**src/rtl/sdlib_pkg.sv**
```systemverilog
// sdlib_pkg: shared helpers for the srdy/drdy library blocks
package sdlib_pkg;
  function automatic int clog2(input int v);
    int r;
    for (r = 0; (1 << r) < v; r++) ;
    return r;
  endfunction
endpackage

```
**src/rtl/sd_output_q_mem.sv**
```systemverilog
// sd_output_q_mem: storage behind the head register, sync write and async read
module sd_output_q_mem #(
  parameter int width = 8,
  parameter int entries = 3,
  parameter int pw = 2
) (
  input  logic             clk,
  input  logic             wr_en,
  input  logic [pw-1:0]    wr_ptr,
  input  logic [width-1:0] wr_data,
  input  logic [pw-1:0]    rd_ptr,
  output logic [width-1:0] rd_data
);
  logic [width-1:0] mem [entries];
  always_ff @(posedge clk)
    if (wr_en) mem[wr_ptr] <= wr_data;
  assign rd_data = mem[rd_ptr];
endmodule

```
**src/rtl/sd_output_q.sv**
```systemverilog
// sd_output_q: fully registered srdy/drdy output queue whose head is the output register
module sd_output_q
  import sdlib_pkg::*;
#(
  parameter int width = 8,
  parameter int depth = 4,
  parameter int cw = clog2(depth + 1)
) (
  input  logic             clk,
  input  logic             reset,
  input  logic             ic_srdy,
  output logic             ic_drdy,
  input  logic [width-1:0] ic_data,
  output logic             p_srdy,
  input  logic             p_drdy,
  output logic [width-1:0] p_data,
  output logic [cw-1:0]    usage
);
  localparam int pw = depth > 2 ? clog2(depth - 1) : 1;
  logic [pw-1:0] rd_ptr, wr_ptr;
  logic [width-1:0] rd_data;
  logic [cw-1:0] nxt_usage;
  logic load, drain, rd_en, to_head, wr_en;
  assign load = ic_srdy & ic_drdy;
  assign drain = p_srdy & p_drdy;
  assign rd_en = drain & (usage > cw'(1));
  // the head takes the incoming word directly when it would otherwise be empty
  assign to_head = load & (!p_srdy | (drain & usage == cw'(1)));
  assign wr_en = load & !to_head;
  assign nxt_usage = usage + cw'(load) - cw'(drain);
  always_ff @(posedge clk) begin
    if (reset) begin
      usage <= '0;
      p_srdy <= 1'b0;
      ic_drdy <= 1'b1;
      rd_ptr <= '0;
      wr_ptr <= '0;
    end else begin
      usage <= nxt_usage;
      p_srdy <= nxt_usage != '0;
      ic_drdy <= nxt_usage < cw'(depth);
      if (wr_en) wr_ptr <= wr_ptr == pw'(depth - 2) ? '0 : wr_ptr + 1'b1;
      if (rd_en) rd_ptr <= rd_ptr == pw'(depth - 2) ? '0 : rd_ptr + 1'b1;
    end
  end
  always_ff @(posedge clk)
    if (rd_en) p_data <= rd_data;
    else if (to_head) p_data <= ic_data;
  sd_output_q_mem #(.width(width), .entries(depth - 1), .pw(pw)) mem (
    .clk(clk),
    .wr_en(wr_en),
    .wr_ptr(wr_ptr),
    .wr_data(ic_data),
    .rd_ptr(rd_ptr),
    .rd_data(rd_data)
  );
`ifndef SYNTHESIS
  a_usage: assert property (@(posedge clk) disable iff (reset) usage <= cw'(depth));
  a_noload_full: assert property (@(posedge clk) disable iff (reset) !(load && usage == cw'(depth)));
  a_stable: assert property (@(posedge clk) disable iff (reset) p_srdy && !p_drdy |=> $stable(p_data));
`endif
endmodule
```
**config.mk**
```make
export PLATFORM = ihp-sg13g2
export DESIGN_NAME = sd_output_q
export DESIGN_NICKNAME = d
export VERILOG_FILES = /design/src/rtl/sdlib_pkg.sv /design/src/rtl/sd_output_q_mem.sv /design/src/rtl/sd_output_q.sv
export SDC_FILE = /design/constraint.sdc
export NUM_CORES = 1
export LEC_CHECK = 0
export BUFFER_PORTS_ARGS = -buffer_cell sg13g2_buf_2
export CORE_MARGIN = 22
export CORE_UTILIZATION = 55
export DETAILED_ROUTE_END_ITERATION = 6
export GPL_TIMING_DRIVEN = 0
export PLACE_DENSITY = 0.79
export SYNTH_ARGS = -nofsm -noshare
export SYNTH_HDL_FRONTEND = slang
export SYNTH_HIERARCHICAL = 1
export SYNTH_SLANG_ARGS = --single-unit
export TNS_END_PERCENT = 30
```
**constraint.sdc**
```tcl
create_clock -name clk -period 1.41 [get_ports clk]
set_input_delay 0.282 -clock clk [delete_from_list [all_inputs] [get_ports clk]]
set_output_delay 0.282 -clock clk [all_outputs]
set_load 0.01 [all_outputs]
```
After elaboration in Yosys (flattened, before gate mapping) --
Memory sizes are Yosys's and may differ from the RTL's. A register that Yosys moved wholly into a read port is not among the register bits. Cells that the tools add are included.
Word-level totals: output and inout port bits 13, bits in writable memories 24, bits of input ports 12, register bits 17, logic and storage cells 35, memories 1
Cells by class: add/sub/neg operators 4, mux-type cells 8, equal/unequal tests 3, reduce and logical (&&, ||, !) cells 4, bitwise logic cells 7, $lt $le $gt $ge 2
Memory list:
- mem.mem | depth 3, width 8, read ports 1, clocked after Yosys merged registers in 1, wr ports 1, line sd_output_q_mem.sv:14 | logic [width-1:0] mem [entries];
Operators by type and width (count):
- $mux 8 | 2
- $mux 2 | 4
- $and 1x1->1 | 6
- $add 2x1->2 const B | 2
- $eq 2x2->1 const B | 2
- $add 3x1->3 | 1
- $eq 3x1->1 const B | 1
- $gt 3x1->1 const B | 1
- $lt 3x3->1 const B | 1
- $reduce_bool 3->1 | 1
- $sub 3x1->3 | 1
- $logic_not 1->1 | 2
- $mux 1 | 2
- $reduce_bool 2->1 | 1
- $or 1x1->1 | 1

Longest topological paths before layout --
Gate-level depths: netlist of run 1.
depth in word-level cells 8, mapped depth 6, mapped depth without buffers 5

Modules after synthesis --
Netlist of run 1, hierarchy kept.
Modules (own cells, without submodules):
- sd_output_q_mem | seq. area each 1175.7 µm², cells each 89, area an instance 1979.5 µm², instances 1
- sd_output_q | seq. area each 832.8 µm², cells each 106, area an instance 1681.6 µm², instances 1

Worst setup path before layout of run 1 --
No wires, ideal clock.
path type register to register, start point register usage[0], end point memory mem.mem[0][0], data arrival time 1.082 ns, period minus slack after synthesis 1.204 ns, library setup time 0.122 ns, data required time 1.288 ns, path slack 0.206 ns, buffers on the path 1, cell stages (with the launch flop) 7, cells stage by stage dfrbpq_1 > buf_4 > and2_1 > a21oi_1 > inv_4 > nor3_2 > mux2_1
Between the ends: longest elaborated chain between the ends 8
Ends and longest elaborated chain:
- from (decl) | line sd_output_q.sv:17 | output logic [cw-1:0] usage
- from (signal assigned) | line sd_output_q.sv:39 | usage <= nxt_usage;
- $eq 3x1->1 | line sd_output_q.sv:28 | assign to_head = load & (!p_srdy | (drain & usage == cw'(1)));
- $and 1x1->1 | line sd_output_q.sv:28
- $or 1x1->1 | line sd_output_q.sv:28
- $and 1x1->1 | line sd_output_q.sv:28
- $logic_not 1->1 | line sd_output_q.sv:29 | assign wr_en = load & !to_head;
- $and 1x1->1 | line sd_output_q.sv:29
- named net wr_en | line sd_output_q.sv:23 | logic load, drain, rd_en, to_head, wr_en;
- $mux 1 | line sd_output_q_mem.sv:16 | if (wr_en) mem[wr_ptr] <= wr_data;
- $mux 1 (implied by the code) | line sd_output_q_mem.sv:16
- to (decl) | line sd_output_q_mem.sv:14
The timed path passes the listed nets, and every way through them passes these cells.

==> summary.md, run 1 <==
| Metric | Value |
|---|---|
| Total power divided by cell area | 803 nW/um2 |
| Sw Share | 21.2% |
| Sequential element share of the synthesized area | 54.9% |
| Unrepaired setup endpoints after global routing | no |
| Endpoints failing setup | 0 |
| Violation count after the first detailed-routing iteration | 45 |
| Count of antenna-violating nets left after detailed routing | 0 |
| Clk pwr share | between 10% and 20% |
| Worst Tran Pin Value | 189 ps |
| Clock period minus worst slack | 1260 ps |
| Power spent charging and discharging nets | 0.000752 W |
| Maximum number of pins on one net before global-route repair | 9 |
| Power consumption | 0.00355 W |
| Hold Violations, Final | 0 |
| Routed Wire Length | 5980 um |
| Fraction of final layout cells sized beyond drive strength 1 | 16.3% |
| Synth-to-layout area growth | 20.7% |
| Vias after detailed routing | 1,518 |
| Flop and latch count out of synthesis | 41 |
| Inserted Diodes | 0 |
| First-pass detailed-route iteration total | 4 |
| Delay of the slowest cell on the worst path | between 200 and 250 ps |
| Fmax | around 790 MHz |
| Insertion delay of the later-clocked pin in the worst-skew pair | 220 ps |
| Area of the die | 15,800 um2 |
| Internal Power | 0.00280 W |
| X dimension of the die | 126 um |
| Syn Inst Count | 195 |
| I/O pins | 25 |
| CTS H-Tree Depth | 3 |
| Starting density of the core | 56.9% |
| CP startpoint kind | flop |
| Number of antenna violations at the first check in global routing | 0 |
| Required @ worst endpoint | 1500 ps |
| Number of placement rows | 21 |
| Warnings, synthesis | 4 |
| Routed length per instance | 21.1 um |
| DRC errors left | 0 |
| Wire length of the first global-routing pass | 9920 um |
| Total grt overflow | 0 |
| Classification of the worst setup path | flop to flop |
| Tap cell instance count | 0 |
| Cell type of the slowest stage on the worst timing path | sg13g2_dfrbpq_1 |
| Worst relative slew slack | 92.5% |
| Count of cell types in the netlist | 28 |
| Tightest Hold Check Type | input port to flop |
| Critical path peak fanout | 8 |
| Global placer's final weighted congestion | 0.512 |
| Proportion of power drawn by flip-flops and latches | between 60% and 70% |
| Post-route standard cell area excluding fillers | 4420 um2 |
| Max-slew violations | 0 |
| Mapped cell area | between 3000 and 4000 um2 |
| Cell area after placement | around 4200 um2 |
| Clk_skew | 2.82 ps |
| Worst-case clock buffer depth | 2 |
| Crit share post-route | 89.5% |
| Clock transition at the registers of the reported paths | 40 ps |
| Pins over their fanout limit | 0 |
| Worst VDD drop | 4.22 mV |
| Vias in the first global route | 1,698 |
| Vias per inst | ~5.4 |
| Post-DP HPWL | 4540 um |
| Cell at the root of the clock tree | sg13g2_buf_4 |
| Worst hold slack after final layout | 272 ps |
| Most Frequent Cell on Critical Path | sg13g2_buf_1 |
| Type of destination of the critical path | flop |
| Y dimension of the die | roughly 130 um |
| Clock buffers created by TritonCTS | 9 |
| Syn Area/Cell | 18.8 um2 |
| CP cell instances | buf_1 -> buf_1 -> buf_1 -> a21oi_1 -> o21ai_1 -> a22oi_1 -> o21ai_1 |
| Combinational fraction of design power | 22.0% |
| Count of input and output buffers | 24 |
| Maximum capacitance violations | 0 |
| Dominant register cell in the synthesized netlist | sg13g2_dfrbpq_1 |
| TritonCTS clock tree | built |
| Global-route usage over all layers | roughly 5.7% |
| Core area | 6440 um2 |
| Result of the run | completed |
| Number of nets in the layout | 290 |
| WP data arrival | 1350 ps |
| Quantity of hold-fixing buffers added after cts | 0 |
| Leakage power | 146 nW |
| Clock net sink count | 41 |
## what timing repair did
action                     in CTS  in global routing
pin swaps                       1                  0
setup buffers                   1                  0
setup endpoints to repair       8                 24
resized for setup               0                  1
hold endpoints to repair        0                  0
## synth_stat cells, types with 2 or more instances
master / number / share of area (%)
sg13g2_a21oi_1: 17 / 4.2
sg13g2_a22oi_1: 8 / 2.4
sg13g2_and2_1: 12 / 3.0
sg13g2_buf_1: 3 / 0.59
sg13g2_buf_2: 4 / 0.99
sg13g2_dfrbpq_1: 41 / 55
sg13g2_inv_1: 9 / 1.3
sg13g2_mux2_1: 27 / 13
sg13g2_nand2_1: 13 / 2.6
sg13g2_nand2b_1: 4 / 0.99
sg13g2_nand3b_1: 4 / 1.4
sg13g2_nand4_1: 2 / 0.59
sg13g2_nor2_1: 4 / 0.79
sg13g2_nor2_2: 2 / 0.59
sg13g2_nor2b_1: 10 / 2.5
sg13g2_nor3_1: 3 / 0.74
sg13g2_o21ai_1: 17 / 4.2
sg13g2_or2_1: 3 / 0.74
sg13g2_tiehi: 2 / 0.40
sg13g2_xnor2_1: 2 / 0.79
## layout make-up
cell class	count	area (um2)
buffer	9	96.2
clock buffer	9	131
clock inverter	7	38.1
fill	327	2020
inverter	10	59.9
multi-input combinational	133	1490
sequential	41	2010
tie	41	298
timing repair buffer	33	299
## state kept, by name (all words and copies together) (netlist names)
name     count
ic_drdy      1
mem/mem     24
p_data       8
wr_ptr       2
rd_ptr       2
usage        3
p_srdy       1
## power by group through the flow
stage               sequential [W]  clock [W]  combinational [W]
CTS                        0.00225   0.000536           0.000791
global route               0.00228   0.000581           0.000876
detailed placement         0.00228          0           0.000775
floorplan                  0.00227          0           0.000524
finish                     0.00225   0.000517           0.000779
global placement           0.00226          0           0.000747
## worst paths after layout
kind | startpoint | to | slack (ps) | cells past startpoint
worst max register to register | rd_ptr[0] | p_data[7] | 150 | 7
worst min register to register | p_data[2] | p_data[2] | 300 | 2
worst max-delay path | rd_ptr[0] | p_data[7] | 150 | 7
worst min-delay path | ic_data[3] | mem/mem[1][3] | 270 | 2
## layout by cell type, fill, tap and decap left out, drive strengths merged, types with 10 or more instances in the layout
cell	instances
tiehi	41
dfrbpq	41
nor2b	10
buf	51
and2	12
nand2	14
inv	17
o21ai	17
a21oi	17
mux2	27
## worst max-delay path, delay by kind of cell (launching register included)
| family | cells | cell delay [ps] |
|---|---|---|
| buffers and inverters | 3 | 530 |
| AOI/OAI and AO/OA | 4 | 400 |
| DFF | 1 | 210 |
## layer usage
layer   share of wire [%]  routed length (um)  vias up  global-route usage, %
Metal5                  0                   0        -                      0
Metal1                  -                   -      838                      -
Metal4                1.6                  93        0                      0
Metal2                 54                3200      661                   14.7
Metal3                 45                2680       19                   8.86
## cells by family (layout without fill, tap and decap cells)
logic type	after synthesis	count (layout)	share of synthesized area (%)
muxes	27	27	13.4
DFF	41	41	54.9
buffers and inverters	19	68	4.26
and+or+nand+nor	62	62	15.5
xor gates and xnor gates	2	2	0.793
AOI/OAI and AO/OA	42	42	10.8
other	2	41	0.396
## through the flow
| step | TNS, ps | util, % | setup WS [ps] | instances |
|---|---|---|---|---|
| global route | 0 | 68.6 | 5.18 | 283 |
| detailed placement | -1130 | 65.5 | -144 | 266 |
| CTS | 0 | 68.5 | 15.1 | 283 |
| finish | 0 | 68.6 | 148 | 283 |
| floorplan | 0 | - | 206 | 234 |
| global placement | -846 | 64.6 | -110 | 258 |
Power figures use the tool's default switching activity.
==> inputs of run 2 (changes only) <==
--- a/config.mk
+++ b/config.mk
@@ -8,6 +8,7 @@
 export BUFFER_PORTS_ARGS = -buffer_cell sg13g2_buf_2
 export CORE_MARGIN = 22
 export CORE_UTILIZATION = 55
+export CTS_BUF_LIST = sg13g2_buf_8
 export DETAILED_ROUTE_END_ITERATION = 6
 export GPL_TIMING_DRIVEN = 0
 export PLACE_DENSITY = 0.79
==> run 2 against run 1 <==
Against the previous run:
- global-route usage down 0.059 points
- register-to-register slack about the same
- design area up 1.8%
- final cell count unchanged
- core utilization up 1.3 points
- critical path type unchanged
- critical endpoint is now mem/mem[1][1]
- largest cell class unchanged
==> summary.md, run 2 (synthesized netlist as in run 1, its figures left out) <==
| Metric | Value |
|---|---|
| Result of the run | completed |
| Starting density of the core | 56.9% |
| Max-slew violations | 0 |
| Hold Violations, Final | 0 |
| Number of antenna violations at the first check in global routing | 0 |
| Classification of the worst setup path | flop to flop |
| Worst Reg2Reg Path Length in Cells | 7 |
| I/O pins | 25 |
| Wire length of the first global-routing pass | 9900 um |
| Sw Share | 20.7% |
| Tap cell instance count | 0 |
| DRC errors left | 0 |
| Post-route standard cell area excluding fillers | 4500 um2 |
| Leading cell types in the layout, fill and taps excluded | 41 x sg13g2_dfrbpq_1, 41 x sg13g2_tiehi, 28 x sg13g2_buf_2, 27 x sg13g2_mux2_1, 17 x sg13g2_o21ai_1 |
| Critical path peak fanout | 8 |
| Core area | 6440 um2 |
| Unrepaired setup endpoints after global routing | no |
| Total power divided by cell area | 852 nW/um2 |
| Worst path setup slack after routing | 160 ps |
| Number of placement rows | 21 |
| Global-route usage over all layers | 5.66% |
| Number of nets in the layout | 290 |
| CTS H-Tree Depth | 3 |
| Worst-case clock buffer depth | 2 |
| Maximum number of pins on one net before global-route repair | 9 |
| Proportion of power drawn by flip-flops and latches | slightly below 60% |
| Reg-to-reg slack, setup | 160 ps |
| Internal Power | 0.00304 W |
| Fmax | 800 MHz |
| Required @ worst endpoint | between 1000 and 1500 ps |
| Length of routed Metal4 wiring | 70 um |
| Setup Total Neg Slack | 0 ps |
| Y dimension of the die | 126 um |
| Delay of the slowest cell on the worst path | 200 ps |
| Flip-flop and latch area | 2010 um2 |
| Startpoint of the worst setup timing path | usage[0] |
| Worst hold slack after final layout | 296 ps |
| Cell at the root of the clock tree | sg13g2_buf_8 |
| Routed length per instance | 21.0 um |
| Violation count after the first detailed-routing iteration | 39 |
| Cell type of the slowest stage on the worst timing path | sg13g2_mux2_1 |
| Total grt overflow | 0 |
| Quantity of hold-fixing buffers added after cts | 0 |
| Power spent charging and discharging nets | between 0.0007 and 0.0008 W |
| Fraction of final layout cells sized beyond drive strength 1 | ~16% |
| Worst Tran Pin Value | 191 ps |
| Synth-to-layout area growth | 22.9% |
| CP cell instances | buf_4 -> buf_1 -> and2_1 -> a21oi_2 -> nand3b_1 -> buf_2 -> mux2_1 |
| Inserted Diodes | 0 |
| TritonCTS clock tree | built |
| Insertion delay of the later-clocked pin in the worst-skew pair | 170 ps |
| Largest register by flop count | mem/mem |
| Post-DP HPWL | 4540 um |
| Pins over their fanout limit | 0 |
| Clock buffers created by TritonCTS | 9 |
| Maximum capacitance violations | 0 |
| Global placer's final weighted congestion | between 0.5 and 0.6 |
| Footprint of the multi-input gates | between 1000 and 1500 um2 |
| CP Capture Point | mem/mem[1][1] |
| Worst VDD drop | 4.80 mV |
| Clk_skew | roughly 1.4 ps |
| WP data arrival | 1300 ps |
| Tightest Hold Check Type | flop to flop |
| Count of input and output buffers | 24 |
| Clock transition at the registers of the reported paths | 30 ps |
| Clock period minus worst slack | 1250 ps |
| Count of filler cells inserted in the layout | 321 |
| Metal2 wire length | 3220 um |
| Area of the die | roughly 16,000 um2 |
| Pre-CTS setup slack | -144 ps |
| Clock net sink count | 41 |
| First-pass detailed-route iteration total | 4 |
| Vias after detailed routing | 1,510 |
| FF-to-FF Start | usage[0] |
| Inst Count DP | about 270 |
| Vias per inst | 5.34 |
| Endpoints failing setup | 0 |
| Combinational fraction of design power | 20.4% |
| Total Metal3 wirelength after detailed routing | 2660 um |
| Count of antenna-violating nets left after detailed routing | 0 |
| Vias in the first global route | 1,692 |
| Type of destination of the critical path | flop |
| Cell area after placement | 4220 um2 |
| Worst relative slew slack | 92.4% |
| CP startpoint kind | flop |
| Non-filler instance count after layout | 283 |
| Routed Wire Length | 5950 um |
| Critical register-to-register path endpoint | mem/mem[1][1] |
| Max reg flops | 24 |
| Largest registers ranked by flip-flop count | mem/mem (24), p_data (8), usage (3) |
| X dimension of the die | 126 um |
| Crit share post-route | 88.7% |
| Leakage power | 144 nW |
| Clk pwr share | between 20% and 30% |
## run 2: cell count changes in the layout (fill, tap and decap cells not counted)
cell          previous run  this run
sg13g2_buf_8             2        11
sg13g2_buf_4            10         1
## run 2: repair_timing
| action | 4_1_cts | 5_1_grt |
|---|---|---|
| endpoints found under the setup margin | 8 | 24 |
| gates resized for setup | 0 | 1 |
| setup buffers | 1 | 0 |
| pin swaps | 1 | 0 |
## run 2: final cells by class
class	count	share of cell area [%]
repair buffers	33	6.65
inverters	10	1.33
tie cells	41	6.61
plain buffers	9	2.14
clock buffers	9	4.72
flip-flops and latches	41	44.6
multi-input cells	133	33.1
clock inverters	7	0.847
## run 2: how the worst min path moves through the flow
stage	from	end	slack, ps	cells after the start
6_report	p_data[0]	p_data[0]	300	2
3_3_place_gp	p_data[0]	p_data[0]	290	2
3_5_place_dp	p_data[0]	p_data[0]	290	2
4_1_cts	p_data[0]	p_data[0]	300	2
5_1_grt	p_data[0]	p_data[0]	320	2
2_1_floorplan	mem/mem[0][0]	mem/mem[0][0]	300	1
## run 2: per-stage QoR
stage	util (%)	total power, W
global placement	64.6	0.00301
global route	69.9	0.00402
floorplan	-	0.00279
detailed placement	65.5	0.00305
finish	69.9	0.00383
CTS	69.8	0.00386
## run 2: routing by layer
layer   track usage, %  vias up  share of wire [%]
Metal3            8.84       15                 45
Metal2            14.5      655                 54
Metal4               0        0                1.2
Metal1               -      840                  -
Metal5               0        -                  0
## run 2: power by group through the flow
stage / registers, W / logic, W / clock network (W)
2_1_floorplan: 0.00227 / 0.000524 / 0
3_3_place_gp: 0.00226 / 0.000747 / 0
3_5_place_dp: 0.00228 / 0.000775 / 0
4_1_cts: 0.00226 / 0.000792 / 0.000809
5_1_grt: 0.00229 / 0.000878 / 0.000850
6_report: 0.00226 / 0.000781 / 0.000793
## run 2: worst max-delay path, delay by kind of cell, from the launching register on
family          cells  cell delay (ps)
simple gates        2              210
flops               1              180
mux                 1              200
buf+inv             3              410
compound gates      1              130
==> inputs of run 3 (changes only) <==
--- a/config.mk
+++ b/config.mk
@@ -11,7 +11,7 @@
 export CTS_BUF_LIST = sg13g2_buf_8
 export DETAILED_ROUTE_END_ITERATION = 6
 export GPL_TIMING_DRIVEN = 0
-export PLACE_DENSITY = 0.79
+export PLACE_DENSITY = 0.77
 export SYNTH_ARGS = -nofsm -noshare
 export SYNTH_HDL_FRONTEND = slang
 export SYNTH_HIERARCHICAL = 1
==> run 3 against run 2 <==
Against the previous run:
- hold slack barely moved
- design area did not move
- critical path depth did not move
- final cell count did not move
- core utilization did not move
- critical endpoint is now mem/mem[1][5]
- non-clock buffer count did not move
==> summary.md, run 3 (synthesized netlist as in run 1, its figures left out) <==
| Metric | Value |
|---|---|
| Tap cell instance count | 0 |
| Clock transition at the registers of the reported paths | ~30 ps |
| Insertion delay of the later-clocked pin in the worst-skew pair | approximately 170 ps |
| Y dimension of the die | 126 um |
| Count of input and output buffers | 24 |
| Delay of the slowest cell on the worst path | 190 ps |
| Flip-flop and latch area | 2010 um2 |
| Worst path top cell family by delay | buffers and inverters |
| Largest registers ranked by flip-flop count | mem/mem (24), p_data (8), usage (3) |
| Clk_skew | 2.16 ps |
| CP cell instances | buf_4 -> buf_1 -> and2_1 -> a21oi_2 -> nand3b_1 -> buf_2 -> mux2_1 |
| Count of filler cells inserted in the layout | 312 |
| Result of the run | completed |
| Starting density of the core | a little under three fifths |
| Internal Power | 0.00304 W |
| Routed Wire Length | approximately 6200 um |
| X dimension of the die | 126 um |
| Violation count after the first detailed-routing iteration | 35 |
| Global placer's final weighted congestion | 0.506 |
| Clock period minus worst slack | 1270 ps |
| Fmax | 789 MHz |
| Hold Violations, Final | 0 |
| CTS H-Tree Depth | 3 |
| WP data arrival | 1320 ps |
| Proportion of power drawn by flip-flops and latches | 59.0% |
| Worst path setup slack after routing | 143 ps |
| Area of the die | 15,800 um2 |
| Buffers plus inverters on the worst setup path | 3 |
| Non-filler instance count after layout | between 200 and 300 |
| Count of antenna-violating nets left after detailed routing | 0 |
| Global-route usage over all layers | between 5 and 6% |
| GRT Max-Usage Layer | Metal2 |
| Fraction of final layout cells sized beyond drive strength 1 | between 10% and 20% |
| Power spent charging and discharging nets | 0.000796 W |
| Wire length of the first global-routing pass | 9750 um |
| Vias after detailed routing | 1,504 |
| Number of placement rows | 21 |
| Metal2 track demand over resource in global routing | 14.8% |
| Metal4 Usage GRT | 0% |
| Maximum capacitance violations | 0 |
| Sw Share | 20.8% |
| Worst VDD drop | 4.95 mV |
| Max reg flops | 24 |
| Number of antenna violations at the first check in global routing | 0 |
| CP startpoint kind | flop |
| TritonCTS clock tree | built |
| Metal3 Usage GRT | approximately 8.6% |
| Leading cell types in the layout, fill and taps excluded | 41 x sg13g2_dfrbpq_1, 41 x sg13g2_tiehi, 28 x sg13g2_buf_2, 27 x sg13g2_mux2_1, 17 x sg13g2_o21ai_1 |
| Tightest Hold Check Type | flop to flop |
| Pre-CTS setup slack | -158 ps |
| Routed length per instance | between 20 and 25 um |
| Clock buffers created by TritonCTS | 9 |
| Inserted Diodes | 0 |
| Post-DP HPWL | 4630 um |
| Total power divided by cell area | approximately 850 nW/um2 |
| Clock net sink count | 41 |
| Unrepaired setup endpoints after global routing | no |
| Critical path peak fanout | 8 |
| Cell at the root of the clock tree | sg13g2_buf_8 |
| Required @ worst endpoint | 1460 ps |
| Core area | between 6000 and 7000 um2 |
| DRC errors left | 0 |
| Crit share post-route | 89.9% |
| Clk pwr share | 20.6% |
| Pins over their fanout limit | 0 |
| Total grt overflow | 0 |
| I/O pins | 25 |
| Max-slew violations | 0 |
| First-pass detailed-route iteration total | 4 |
| Number of nets in the layout | 290 |
| Classification of the worst setup path | flop to flop |
| Setup Total Neg Slack | 0 ps |
| Maximum number of pins on one net before global-route repair | 9 |
| Inst Count DP | 266 |
| Synth-to-layout area growth | 22.9% |
| Type of destination of the critical path | flop |
| Footprint of the multi-input gates | 1490 um2 |
| Largest register by flop count | mem/mem |
| Cell type of the slowest stage on the worst timing path | sg13g2_mux2_1 |
| Leakage power | 147 nW |
| Worst relative slew slack | 92.2% |
| Endpoints failing setup | 0 |
| Combinational fraction of design power | 20.4% |
| Worst Tran Pin Value | between 150 and 200 ps |
| Vias in the first global route | 1,559 |
| Vias per inst | 5.31 |
| Worst-case clock buffer depth | 2 |
[run 3: cell counts in the layout (fill, tap and decap cells not counted)]
Identical to the previous run, type by type.
[run 3: worst reg2reg max path, stage delays in order, from the launching register on]
cell,delay [ps]
sg13g2_dfrbpq_1,180
sg13g2_buf_4,90
sg13g2_buf_1,150
sg13g2_and2_1,140
sg13g2_a21oi_2,140
sg13g2_nand3b_1,80
sg13g2_buf_2,180
sg13g2_mux2_1,200
[run 3: final timing paths]
path                                start             to  slack, ps  cells after the start
worst min-delay path            p_data[7]      p_data[7]        300                      2
worst min register to register  p_data[7]      p_data[7]        300                      2
worst max register to register   usage[0]  mem/mem[1][5]        140                      7
worst max-delay path             usage[0]  mem/mem[1][5]        140                      7
[run 3: through the flow]
step	hold WS [ps]	util [%]	area [um2]	power (W)
after global routing	317	69.9	4500	0.00400
after detailed placement	290	65.5	4220	0.00305
after floorplan	297	-	3940	0.00279
final	296	69.9	4500	0.00383
after CTS	299	69.8	4490	0.00386
after global placement	287	64.6	4160	0.00301
[run 3: per-layer routing]
layer	wire length (um)	share of wire [%]
Metal4	39	0.63
Metal2	3460	56
Metal5	0	0
Metal3	2670	43
[run 3: final cells by class]
| cell class | instances | area share, % |
|---|---|---|
| Sequential cell | 41 | 44.6 |
| Multi-Input combinational cell | 133 | 33.1 |
| Timing Repair Buffer | 33 | 6.65 |
| Tie cell | 41 | 6.61 |
| Clock buffer | 9 | 4.72 |
| Buffer | 9 | 2.14 |
| Inverter | 10 | 1.33 |
| Clock inverter | 7 | 0.847 |
[run 3: what timing repair did]
item | 4_1_cts | 5_1_grt
endpoints found under the setup margin | 8 | 24
setup buffers | 1 | 0
resized for setup | 0 | 1
hold buffers | 0 | 0
pin swaps | 1 | 0
[run 3: power groups by stage]
stage          clock, W  sequential (W)  combinational (W)
4_1_cts        0.000805         0.00227           0.000789
6_report       0.000789         0.00226           0.000782
2_1_floorplan         0         0.00227           0.000524
5_1_grt        0.000837         0.00230           0.000867
3_3_place_gp          0         0.00227           0.000746
3_5_place_dp          0         0.00228           0.000773
